**src/rtl/syn_exec_controller.sv**
```systemverilog
// Run/step/breakpoint sequencer gating the single-cycle core's enable,
// with saturating execution statistics for the display path.
module syn_exec_controller #(
   parameter int CntWidth = 32
) (
   input  logic                clk,
   input  logic                rst_n,
   input  logic                run_req,
   input  logic                step_req,
   input  logic                bp_en,
   input  logic [31:0]         bp_addr,
   input  logic [31:0]         pc_dbg,
   input  logic                halt,
   input  logic                jumped,
   input  logic                is_branch,
   input  logic                branched,
   output logic                cpu_en,
   output logic [1:0]          state,
   output logic                bp_hit,
   output logic [CntWidth-1:0] inst_cnt,
   output logic [CntWidth-1:0] jump_cnt,
   output logic [CntWidth-1:0] branch_cnt,
   output logic [CntWidth-1:0] taken_cnt
);

   typedef enum logic [1:0] {
      IDLE   = 2'd0,
      RUN    = 2'd1,
      STEP   = 2'd2,
      HALTED = 2'd3
   } state_t;

   state_t state_q;
   logic   step_q;
   logic   bp_skip;
   logic   step_rise;
   logic   bp_match;

   function automatic logic [CntWidth-1:0] sat_inc(input logic [CntWidth-1:0] cnt,
                                                   input logic inc);
      if (inc && (cnt != {CntWidth{1'b1}}))
         return cnt + CntWidth'(1);
      return cnt;
   endfunction

   assign state     = state_q;
   assign step_rise = step_req & ~step_q;
   // bp_skip masks the match so a run can resume from the breakpoint address.
   assign bp_match  = bp_en & (pc_dbg == bp_addr) & ~bp_skip;

   // Combinational so run_req drop, halt and breakpoint all gate this same cycle.
   always_comb begin
      cpu_en = 1'b0;
      case (state_q)
         STEP:    cpu_en = ~halt;
         RUN:     cpu_en = run_req & ~halt & ~bp_match;
         default: cpu_en = 1'b0;
      endcase
   end

   always_ff @(posedge clk or negedge rst_n) begin
      if (!rst_n) begin
         state_q    <= IDLE;
         step_q     <= 1'b0;
         bp_skip    <= 1'b0;
         bp_hit     <= 1'b0;
         inst_cnt   <= '0;
         jump_cnt   <= '0;
         branch_cnt <= '0;
         taken_cnt  <= '0;
      end else begin
         step_q <= step_req;

         if (cpu_en) begin
            inst_cnt   <= sat_inc(inst_cnt, 1'b1);
            jump_cnt   <= sat_inc(jump_cnt, jumped);
            branch_cnt <= sat_inc(branch_cnt, is_branch);
            taken_cnt  <= sat_inc(taken_cnt, branched);
            bp_skip    <= 1'b0;
            bp_hit     <= 1'b0;
         end

         case (state_q)
            IDLE: begin
               if (halt) begin
                  state_q <= HALTED;
               end else if (step_rise) begin
                  state_q <= STEP;
               end else if (run_req) begin
                  state_q <= RUN;
                  bp_skip <= 1'b1;
               end
            end
            STEP: state_q <= IDLE;
            RUN: begin
               if (halt) begin
                  state_q <= HALTED;
               end else if (bp_match) begin
                  state_q <= IDLE;
                  bp_hit  <= 1'b1;
               end else if (!run_req) begin
                  state_q <= IDLE;
               end
            end
            HALTED:  state_q <= HALTED;
            default: state_q <= IDLE;
         endcase
      end
   end

endmodule

```
**config.mk**
```make
export PLATFORM = asap7
export DESIGN_NAME = syn_exec_controller
export DESIGN_NICKNAME = d
export VERILOG_FILES = /design/src/rtl/syn_exec_controller.sv
export SDC_FILE = /design/constraint.sdc
export NUM_CORES = 1
export LEC_CHECK = 0
export BUFFER_PORTS_ARGS = -buffer_cell BUFx2_ASAP7_75t_R
export CORE_ASPECT_RATIO = 1.5
export CORE_UTILIZATION = 35
export CORNER = BC
export DETAILED_ROUTE_END_ITERATION = 8
export PLACE_DENSITY_LB_ADDON = 0.1
export SETUP_SLACK_MARGIN = 15.0
export SLEW_MARGIN = 20
export SYNTH_ARGS = -nofsm -noshare
export SYNTH_HDL_FRONTEND = slang
export SYNTH_SLANG_ARGS = --single-unit
```
**constraint.sdc**
```tcl
# times in ps, capacitances in fF
create_clock -name clk -period 375 [get_ports clk]
set_input_delay 18.75 -clock clk [delete_from_list [all_inputs] [get_ports clk]]
set_output_delay 18.75 -clock clk [all_outputs]
set_load 2 [all_outputs]
```
==> flow_metrics.tcl, run 1 <==
set metrics [dict create \
    fin_crit_ps 334.9 \
    synth_seq_cells 133 \
    slew_viol_final 0 \
    min_from "run_req" \
    critical_path.cell_chain "OR5x1 -> OR2x2 -> OR5x1 -> OR4x1 -> OR5x1 -> OR5x1 -> XNOR2x2" \
    viasPerCell 6.143 \
    dieHeight_um 23.21 \
    cp_slowest_stage_delay_ps 63 \
    seqPwrFrac_pct 36.2 \
    fmax_mhz 2986 \
    grt_pass1_vias 7257 \
    cts_resized 0 \
    rows 78 \
    finalSetupTns_ps 0 \
    dp_hpwl_um 1803 \
    setup_viol 0 \
    insertedDiodeCount 0 \
    clkSinkCount 133 \
    rsz0062_at_grt "no" \
    p_sw_share_pct 33.14 \
    synth.area.top_cells "DFFASRHQNx1 48%, XNOR2x2 12%, INVx1 6.7%" \
    drt-initial-drc-count 138 \
    cpMostUsedCell "OR5x1" \
    pwr-share-comb_pct 26.9 \
    synth_compound_area_share_pct 7.749 \
    critPathMaxFanout 11 \
    critical_path_required_ps 423 \
    io_buffers 204 \
    crit_arrival_ps 383 \
    clockBufferDepth 2 \
    seq_area_frac_synth_pct 48.02 \
    gr-total-overflow 0 \
    p_int_mw 1.027 \
    crit_slowest_cell "OR5x1" \
    fillerInstances 1624 \
    grt_pass1_wl_um 3671 \
    synth_comb_area_leader "simple AND/OR/NAND/NOR gates" \
    worstHoldEndpoint "bp_hit$_DFF_PN0_" \
    synth_area_per_cell_um2 0.1477 \
    routabilityCongestion 0.5485 \
    drc 0 \
    ir_worst_vdd_mv 4.309 \
    endpoint_kind "flop" \
    area_growth_pct 29.80 \
    wl_per_cell_um 1.872 \
    synth_xor_area_share_pct 15.33 \
    min_period_over_period_pct 89.30 \
    final_core_util_pct 45.91 \
    tightest_slew_ps 192.4 \
    holdPathStages 5 \
    synthCells 711 \
    fp.dieArea_um2 374.7 \
    start_util_pct 35.37 \
    clk_pin_slew_ps 11 \
    startpoint_type "flop" \
    synth_fa_ha_area_share_pct 0 \
    route.vias.total 7648 \
    synth.distinct_cells 31 \
    drv_cap 0 \
    fin_skew_ps 3.859 \
    clkPwrFrac_pct 36.9 \
    root_buffer "BUFx4" \
    r2r-start "branch_cnt[1]$_DFFE_PN0P_" \
    relSlewSlack_pct 39.87 \
    hold_viol_final 0 \
    power_leakage_nw 75.99 \
    cts_tree "built" \
    synth.largest_area_cell "DFFASRHQNx1" \
    p_switching_uw 508.9 \
    cts_made_buffers 17 \
    p_per_area_nw_per_um2 11270 \
    ys_warn_count 1 \
    reg2reg_to "branch_cnt[27]$_DFFE_PN0P_" \
    startpoint "branch_cnt[1]$_DFFE_PN0P_" \
    core_area_um2 296.8 \
    drt_first_pass_iters 4 \
    yosys.area_share.simple_pct 21.19 \
    ant_nets 0 \
    finalNetCount 1149 \
    reg2reg_depth 7 \
    grt_use_total_pct 7.680 \
    yosysTopAreaCellShare_pct 48.02 \
    ios 205 \
    h-tree-depth 4 \
    die_w_um 16.14 \
    outcome "finished clean" \
    wirelength_um 2331 \
    r2r_setup_slack_ps 40 \
    criticalPathCategory "reg2reg" \
    clk_latency_ps 63 \
    grt_max_degree 73 \
    min_path_type "in2reg" \
    holdWs_ps 4.519 \
    drive_gt1_share_pct 37.65 \
    syn_area_um2 105.0 \
]
-- what timing repair did --
item / in CTS / in global routing
hold endpoints to repair: 47 / 0
hold buffers: 14 / 0
setup buffers: 0 / 0
-- power by group through the flow --
stage | Sequential [mW] | Combinational, mW | Clock (mW)
CTS | 0.556 | 0.418 | 0.578
detailed placement | 0.565 | 0.411 | 0
global placement | 0.564 | 0.411 | 0
global route | 0.561 | 0.435 | 0.596
finish | 0.556 | 0.414 | 0.566
floorplan | 0.556 | 0.289 | 0
-- cells in the mapped netlist --
cell,n
OR5x1,14
OAI22x1,7
TIEHIx1,1
AND4x1,8
BUFx2,10
INVx1,160
OA211x2,1
OA21x2,9
AO22x1,7
OR3x1,65
AO222x2,1
NAND2x1,7
AO21x1,7
AOI21x1,5
AO221x1,4
AND5x1,3
XNOR2x2,81
OR4x2,1
OR4x1,61
BUFx6f,1
XOR2x2,15
OR2x2,15
AOI211x1,1
XNOR2x1,4
AND3x1,12
NOR3x1,1
AND2x2,28
OAI21x1,26
BUFx3,2
DFFASRHQNx1,133
NOR2x1,21
-- registers in the layout (all words and copies together), names as in the netlist --
name / cells
branch_cnt: 32
inst_cnt: 32
jump_cnt: 32
taken_cnt: 32
state: 2
bp_hit: 1
bp_skip: 1
step_q: 1
-- worst max-delay path: cells and delay by family, from the launching register on --
family | cells | cell delay (ps)
simple gates | 6 | 240
flops | 1 | 55
xor+xnor | 1 | 22
-- worst max path at each step --
stage	slack (ps)	to
finish	40	branch_cnt[27]$_DFFE_PN0P_
global route	32	branch_cnt[27]$_DFFE_PN0P_
CTS	41	branch_cnt[27]$_DFFE_PN0P_
detailed placement	43	branch_cnt[27]$_DFFE_PN0P_
global placement	47	branch_cnt[27]$_DFFE_PN0P_
floorplan	66	branch_cnt[26]$_DFFE_PN0P_
-- stage by stage --
stage / worst slack [ps] / instance area, um2 / cells / power, mW
after floorplan: 65.78 / 110.8 / 843 / 0.8443
after global placement: 46.94 / 130.1 / 1199 / 0.9750
after detailed placement: 43.50 / 130.1 / 1199 / 0.9761
final: 40.14 / 136.3 / 1245 / 1.536
after CTS: 40.79 / 136.3 / 1245 / 1.553
after global routing: 31.99 / 136.3 / 1245 / 1.592
-- metal layers --
| layer | vias up | wire, um | track usage (%) |
|---|---|---|---|
| M7 | - | 0 | 0 |
| M6 | 0 | 0 | 0 |
| M5 | 0 | 77 | 2.548 |
| M4 | 88 | 221 | 3.152 |
| M3 | 412 | 1118 | 15.05 |
| M2 | 4221 | 913 | 17.03 |
| M1 | 2927 | - | - |
-- area by class of cell --
type / count / area (um2) / share of cell area [%]
clock buffers: 22 / 4.316 / 3.167
clock inverters: 10 / 0.8311 / 0.6098
inverters: 160 / 6.998 / 5.135
multi-input cells: 404 / 46.48 / 34.11
flip-flops and latches: 133 / 50.42 / 37.00
well taps: 156 / 4.549 / 3.338
tie cells: 133 / 5.817 / 4.269
repair buffers: 227 / 16.87 / 12.38
-- kinds of logic after synthesis --
kind of cell    Yosys count
other cells               1
flops                   133
simple gates            236
compound gates           68
buf+inv                 173
xor+xnor                100
-- cells in the final DEF (no fill, tap or decap), drive strengths merged, types with 5 or more instances in the layout --
cell type	n
BUF	249
INV	170
DFFASRHQN	133
TIEHI	133
XNOR2	85
OR3	65
OR4	62
AND2	28
OAI21	26
NOR2	21
OR2	15
XOR2	15
OR5	14
AND3	12
OA21	9
AND4	8
AO21	7
AO22	7
NAND2	7
OAI22	7
AOI21	5
No activity file was read; power rests on OpenSTA's default activity.
==> inputs of run 2 (changes only) <==
--- a/config.mk
+++ b/config.mk
@@ -6,7 +6,7 @@
 export NUM_CORES = 1
 export LEC_CHECK = 0
 export BUFFER_PORTS_ARGS = -buffer_cell BUFx2_ASAP7_75t_R
-export CORE_ASPECT_RATIO = 1.5
+export CORE_ASPECT_RATIO = 1.2
 export CORE_UTILIZATION = 35
 export CORNER = BC
 export DETAILED_ROUTE_END_ITERATION = 8
==> flow_metrics.tcl, run 2 (same netlist as run 1, synthesis figures left out) <==
set metrics [dict create \
    rows 69 \
    drt-initial-drc-count 111 \
    critPathMaxFanout 11 \
    grt_max_degree 56 \
    routabilityCongestion 0.5426 \
    clockBufferDepth 2 \
    clk_pin_slew_ps 13 \
    relSlewSlack_pct 42.82 \
    root_buffer "BUFx4" \
    outcome "finished clean" \
    gr-total-overflow 0 \
    clkPwrFrac_pct 37.9 \
    setup_viol 0 \
    dieHeight_um 20.97 \
    seqPwrFrac_pct 35.8 \
    route.vias.total 7610 \
    finalNetCount 1149 \
    p_per_area_nw_per_um2 11450 \
    grt_use_total_pct 7.440 \
    ant_nets 0 \
    crit_arrival_ps 381 \
    reg2reg_depth 7 \
    cts_resized 0 \
    pwr-share-comb_pct 26.3 \
    critical_path_required_ps 423 \
    h-tree-depth 4 \
    holdPathStages 5 \
    fp.dieArea_um2 373.5 \
    core_area_um2 293.8 \
    hold_viol_final 0 \
    tightest_slew_ps 183.0 \
    grt_pass1_vias 7240 \
    min_period_over_period_pct 89.02 \
    startpoint_type "flop" \
    drv_cap 0 \
    ir_worst_vdd_mv 3.999 \
    slew_viol_final 0 \
    p_int_mw 1.047 \
    p_total_mw 1.555 \
    fillerInstances 1638 \
    clk_latency_ps 63 \
    min_path_type "in2reg" \
    viasPerCell 6.202 \
    ios 205 \
    drive_gt1_share_pct 37.65 \
    fin_crit_ps 333.8 \
    final_core_util_pct 46.26 \
    final_common_cell "BUFx2" \
    cts_made_buffers 17 \
    cts_tree "built" \
    criticalPathCategory "reg2reg" \
    drc 0 \
    holdWs_ps 4.357 \
    drt_first_pass_iters 3 \
    p_switching_uw 508.6 \
    dp_hpwl_um 1747 \
    endpoint_kind "flop" \
    power_leakage_nw 76.02 \
    p_sw_share_pct 32.70 \
    finalSetupTns_ps 0 \
    insertedDiodeCount 0 \
    final_cell_mix "220 x BUFx2, 160 x INVx1, 133 x DFFASRHQNx1, 133 x TIEHIx1, 81 x XNOR2x2" \
    die_w_um 17.81 \
    start_util_pct 35.74 \
    area_growth_pct 29.43 \
    fmax_mhz 2996 \
    io_buffers 204 \
    wl_per_cell_um 1.879 \
    grt_pass1_wl_um 3597 \
    wirelength_um 2306 \
    fin_skew_ps 4.305 \
    clkSinkCount 133 \
    rsz0062_at_grt "no" \
]
-- run 2: changes by cell type in the layout (fill, tap and decap cells not counted) --
cell    change
BUFx12      +2
BUFx6f      -1
BUFx8       -1
INVx3       -2
INVx4       +2
INVx5       -1
BUFx3       -1
BUFx2       +2
-- run 2: metrics by stage --
stage	setup slack (ps)	instance area, um2	std cells
2_1_floorplan	65.78	110.8	843
3_3_place_gp	46.44	129.4	1179
3_5_place_dp	43.95	129.4	1179
4_1_cts	40.34	135.9	1227
5_1_grt	33.59	135.9	1227
6_report	41.19	135.9	1227
-- run 2: path summary, 6_finish.rpt --
check	from	to	slack, ps
min in group asynchronous	rst_n	taken_cnt[31]$_DFFE_PN0P_	12
max in group asynchronous	rst_n	jump_cnt[29]$_DFFE_PN0P_	292
worst min-delay path	run_req	bp_hit$_DFF_PN0_	4
worst min register to register	inst_cnt[31]$_DFFE_PN0P_	inst_cnt[31]$_DFFE_PN0P_	40
worst max-delay path	branch_cnt[1]$_DFFE_PN0P_	branch_cnt[27]$_DFFE_PN0P_	41
worst max register to register	branch_cnt[1]$_DFFE_PN0P_	branch_cnt[27]$_DFFE_PN0P_	41
-- run 2: worst max-delay path, cell delays in order (launching register included) --
cell and delay (ps):
DFFASRHQNx1 56, OR5x1 39, OR2x2 23, OR5x1 36
OR4x1 39, OR5x1 64, OR5x1 39, XNOR2x2 21
-- run 2: cell type report --
| cell class | instances | area, um2 | share of cell area [%] |
|---|---|---|---|
| timing repair buffer | 227 | 16.78 | 12.35 |
| clock buffer | 23 | 4.607 | 3.391 |
| tap | 138 | 4.024 | 2.961 |
| tie | 133 | 5.817 | 4.281 |
| multi-input combinational | 404 | 46.48 | 34.21 |
| clock inverter | 9 | 0.7582 | 0.5579 |
| sequential | 133 | 50.42 | 37.10 |
| inverter | 160 | 6.998 | 5.150 |
-- run 2: metal layers --
layer / wire [um] / global-route usage (%) / up-vias
M1: - / - / 2925
M2: 968 / 17.15 / 4216
M3: 1073 / 14.37 / 379
M4: 193 / 2.876 / 90
M5: 70 / 2.168 / 0
M6: 0 / 0 / 0
M7: 0 / 0 / -
-- run 2: power groups by stage --
stage	combinational, mW	sequential [mW]	clock (mW)
final	0.409	0.557	0.589
after floorplan	0.289	0.556	0
after detailed placement	0.406	0.565	0
after global routing	0.432	0.562	0.614
after CTS	0.413	0.557	0.598
after global placement	0.406	0.565	0
-- run 2: what timing repair did --
item                      4_1_cts  5_1_grt
setup buffers                   0        0
hold endpoints to repair       59        0
hold buffers                   16        0
==> inputs of run 3 (changes only) <==
--- a/config.mk
+++ b/config.mk
@@ -7,6 +7,7 @@
 export LEC_CHECK = 0
 export BUFFER_PORTS_ARGS = -buffer_cell BUFx2_ASAP7_75t_R
 export CORE_ASPECT_RATIO = 1.2
+export CORE_MARGIN = 1
 export CORE_UTILIZATION = 35
 export CORNER = BC
 export DETAILED_ROUTE_END_ITERATION = 8
==> constraint.sdc (replaced) <==
# times in ps, capacitances in fF
create_clock -name clk -period 375 [get_ports clk]
set_input_delay 37.5 -clock clk [delete_from_list [all_inputs] [get_ports clk]]
set_output_delay 37.5 -clock clk [all_outputs]
set_load 2 [all_outputs]
==> flow_metrics.tcl, run 3 (same netlist as run 1, synthesis figures left out) <==
set metrics [dict create \
    ios 205 \
    critical_path.cell_chain "OR5x1 -> OR2x2 -> OR5x1 -> OR4x1 -> OR5x1 -> OR5x1 -> XNOR2x2" \
    r2r_setup_slack_ps 42 \
    wl_per_cell_um 1.870 \
    root_buffer "BUFx4" \
    rsz0062_at_grt "no" \
    crit_arrival_ps 380 \
    hold_viol_final 0 \
    final_cell_mix "213 x BUFx2, 160 x INVx1, 133 x DFFASRHQNx1, 133 x TIEHIx1, 81 x XNOR2x2" \
    endpoint_kind "flop" \
    grt_max_degree 53 \
    r2r-start "branch_cnt[1]$_DFFE_PN0P_" \
    io_buffers 204 \
    setup_viol 0 \
    critical_path_required_ps 422 \
    fin_crit_ps 333.2 \
    wirelength_um 2278 \
    drive_gt1_share_pct 37.13 \
    grt_use_total_pct 7.438 \
    final_common_cell "BUFx2" \
    worst-path-buf-inv 0 \
    tightest_slew_ps 149.1 \
    die_w_um 17.81 \
    route.vias.total 7561 \
    criticalPathCategory "reg2reg" \
    fillerInstances 1631 \
    crit_cells 7 \
    clockBufferDepth 2 \
    drt_first_pass_iters 3 \
    reg2reg_to "branch_cnt[27]$_DFFE_PN0P_" \
    fmax_mhz 3001 \
    timing.final.ws_setup_ps 41.78 \
    min_period_over_period_pct 88.86 \
    p_per_area_nw_per_um2 11410 \
    viasPerCell 6.208 \
    h-tree-depth 4 \
    clkSinkCount 133 \
    area_growth_pct 28.79 \
    grt_pass1_wl_um 3598 \
    worstSetupEndpoint "branch_cnt[27]$_DFFE_PN0P_" \
    reg2reg_depth 7 \
    ir_worst_vdd_mv 3.798 \
    startpoint_type "flop" \
    drv_cap 0 \
    cts_tree "built" \
    startpoint "branch_cnt[1]$_DFFE_PN0P_" \
    drt-initial-drc-count 120 \
    insertedDiodeCount 0 \
    cp_slowest_stage_delay_ps 63 \
    slew_viol_final 0 \
    p_total_mw 1.543 \
    rows 69 \
    finalNetCount 1141 \
    outcome "finished clean" \
    relSlewSlack_pct 53.42 \
    fin_skew_ps 4.104 \
    start_util_pct 35.74 \
    dp_hpwl_um 1750 \
    routabilityCongestion 0.5422 \
    path_delay_family "simple AND/OR/NAND/NOR gates" \
    dieHeight_um 20.97 \
    clk_pin_slew_ps 11 \
    cpMostUsedCell "OR5x1" \
    clk_latency_ps 63 \
    cts_made_buffers 17 \
    critPathMaxFanout 11 \
    drc 0 \
    min_path_type "in2async" \
    crit_slowest_cell "OR5x1" \
    finalSetupTns_ps 0 \
    cts_setup_buffers 0 \
    dp_slack_ps 43.24 \
    power_leakage_nw 75.53 \
    grt_pass1_vias 7116 \
    fp.dieArea_um2 373.5 \
    ant_nets 0 \
    gr-total-overflow 0 \
    core_area_um2 293.8 \
]
run 3: cell types whose count changed in the layout (fill, tap and decap cells not counted), sizes merged:
| cell | previous run | this run |
|---|---|---|
| BUF | 250 | 245 |
| INV | 169 | 165 |
run 3: worst min-delay path by stage:
| stage | start | cells past startpoint | slack (ps) | to |
|---|---|---|---|---|
| 3_5_place_dp | inst_cnt[31]$_DFFE_PN0P_ | 1 | 40 | inst_cnt[31]$_DFFE_PN0P_ |
| 2_1_floorplan | rst_n | 0 | 21 | bp_hit$_DFF_PN0_ |
| 4_1_cts | rst_n | 3 | 0.6 | branch_cnt[5]$_DFFE_PN0P_ |
| 5_1_grt | rst_n | 3 | 0.2 | branch_cnt[21]$_DFFE_PN0P_ |
| 6_report | rst_n | 3 | 2 | branch_cnt[5]$_DFFE_PN0P_ |
| 3_3_place_gp | inst_cnt[31]$_DFFE_PN0P_ | 1 | 40 | inst_cnt[31]$_DFFE_PN0P_ |
run 3: per-stage QoR:
| step | hold WS [ps] | area (um2) | instances | util, % |
|---|---|---|---|---|
| final | 2.432 | 135.2 | 1218 | 46.03 |
| after global routing | 0.1779 | 135.2 | 1218 | 46.03 |
| after CTS | 0.5951 | 135.2 | 1218 | 46.03 |
| after detailed placement | 39.53 | 129.3 | 1179 | 44.01 |
| after global placement | 39.75 | 129.3 | 1179 | 44.01 |
| after floorplan | 20.60 | 110.8 | 843 | - |
run 3: worst min-delay path: cells and delay by family:
kind                   cells  cell delay [ps]
buffers and inverters      3               41
run 3: area by class of cell:
| type | count | area [um2] | area share, % |
|---|---|---|---|
| well taps | 138 | 4.024 | 2.976 |
| multi-input cells | 404 | 46.48 | 34.38 |
| inverters | 160 | 6.998 | 5.176 |
| clock buffers | 26 | 4.913 | 3.634 |
| tie cells | 133 | 5.817 | 4.302 |
| repair buffers | 219 | 16.14 | 11.94 |
| clock inverters | 5 | 0.4228 | 0.3127 |
| flip-flops and latches | 133 | 50.42 | 37.29 |
run 3: power by group:
group	switching [mW]	internal (mW)
clock network	0.215	0.367
registers	0.0706	0.487
logic	0.205	0.199
total	0.491	1.05
run 3: what timing repair did:
item / 4_1_cts / 5_1_grt
gates resized for setup: 0 / 0
hold endpoints to repair: 37 / 0
hold buffers: 8 / 0
run 3: layer usage:
| layer | routed length [um] | GRT usage, % | share of wire, % |
|---|---|---|---|
| M2 | 960 | 17.71 | 42 |
| M3 | 1051 | 14.14 | 46 |
| M7 | 0 | 0 | 0 |
| M6 | 0 | 0 | 0 |
| M4 | 194 | 2.658 | 8.5 |
| M5 | 71 | 2.060 | 3.1 |
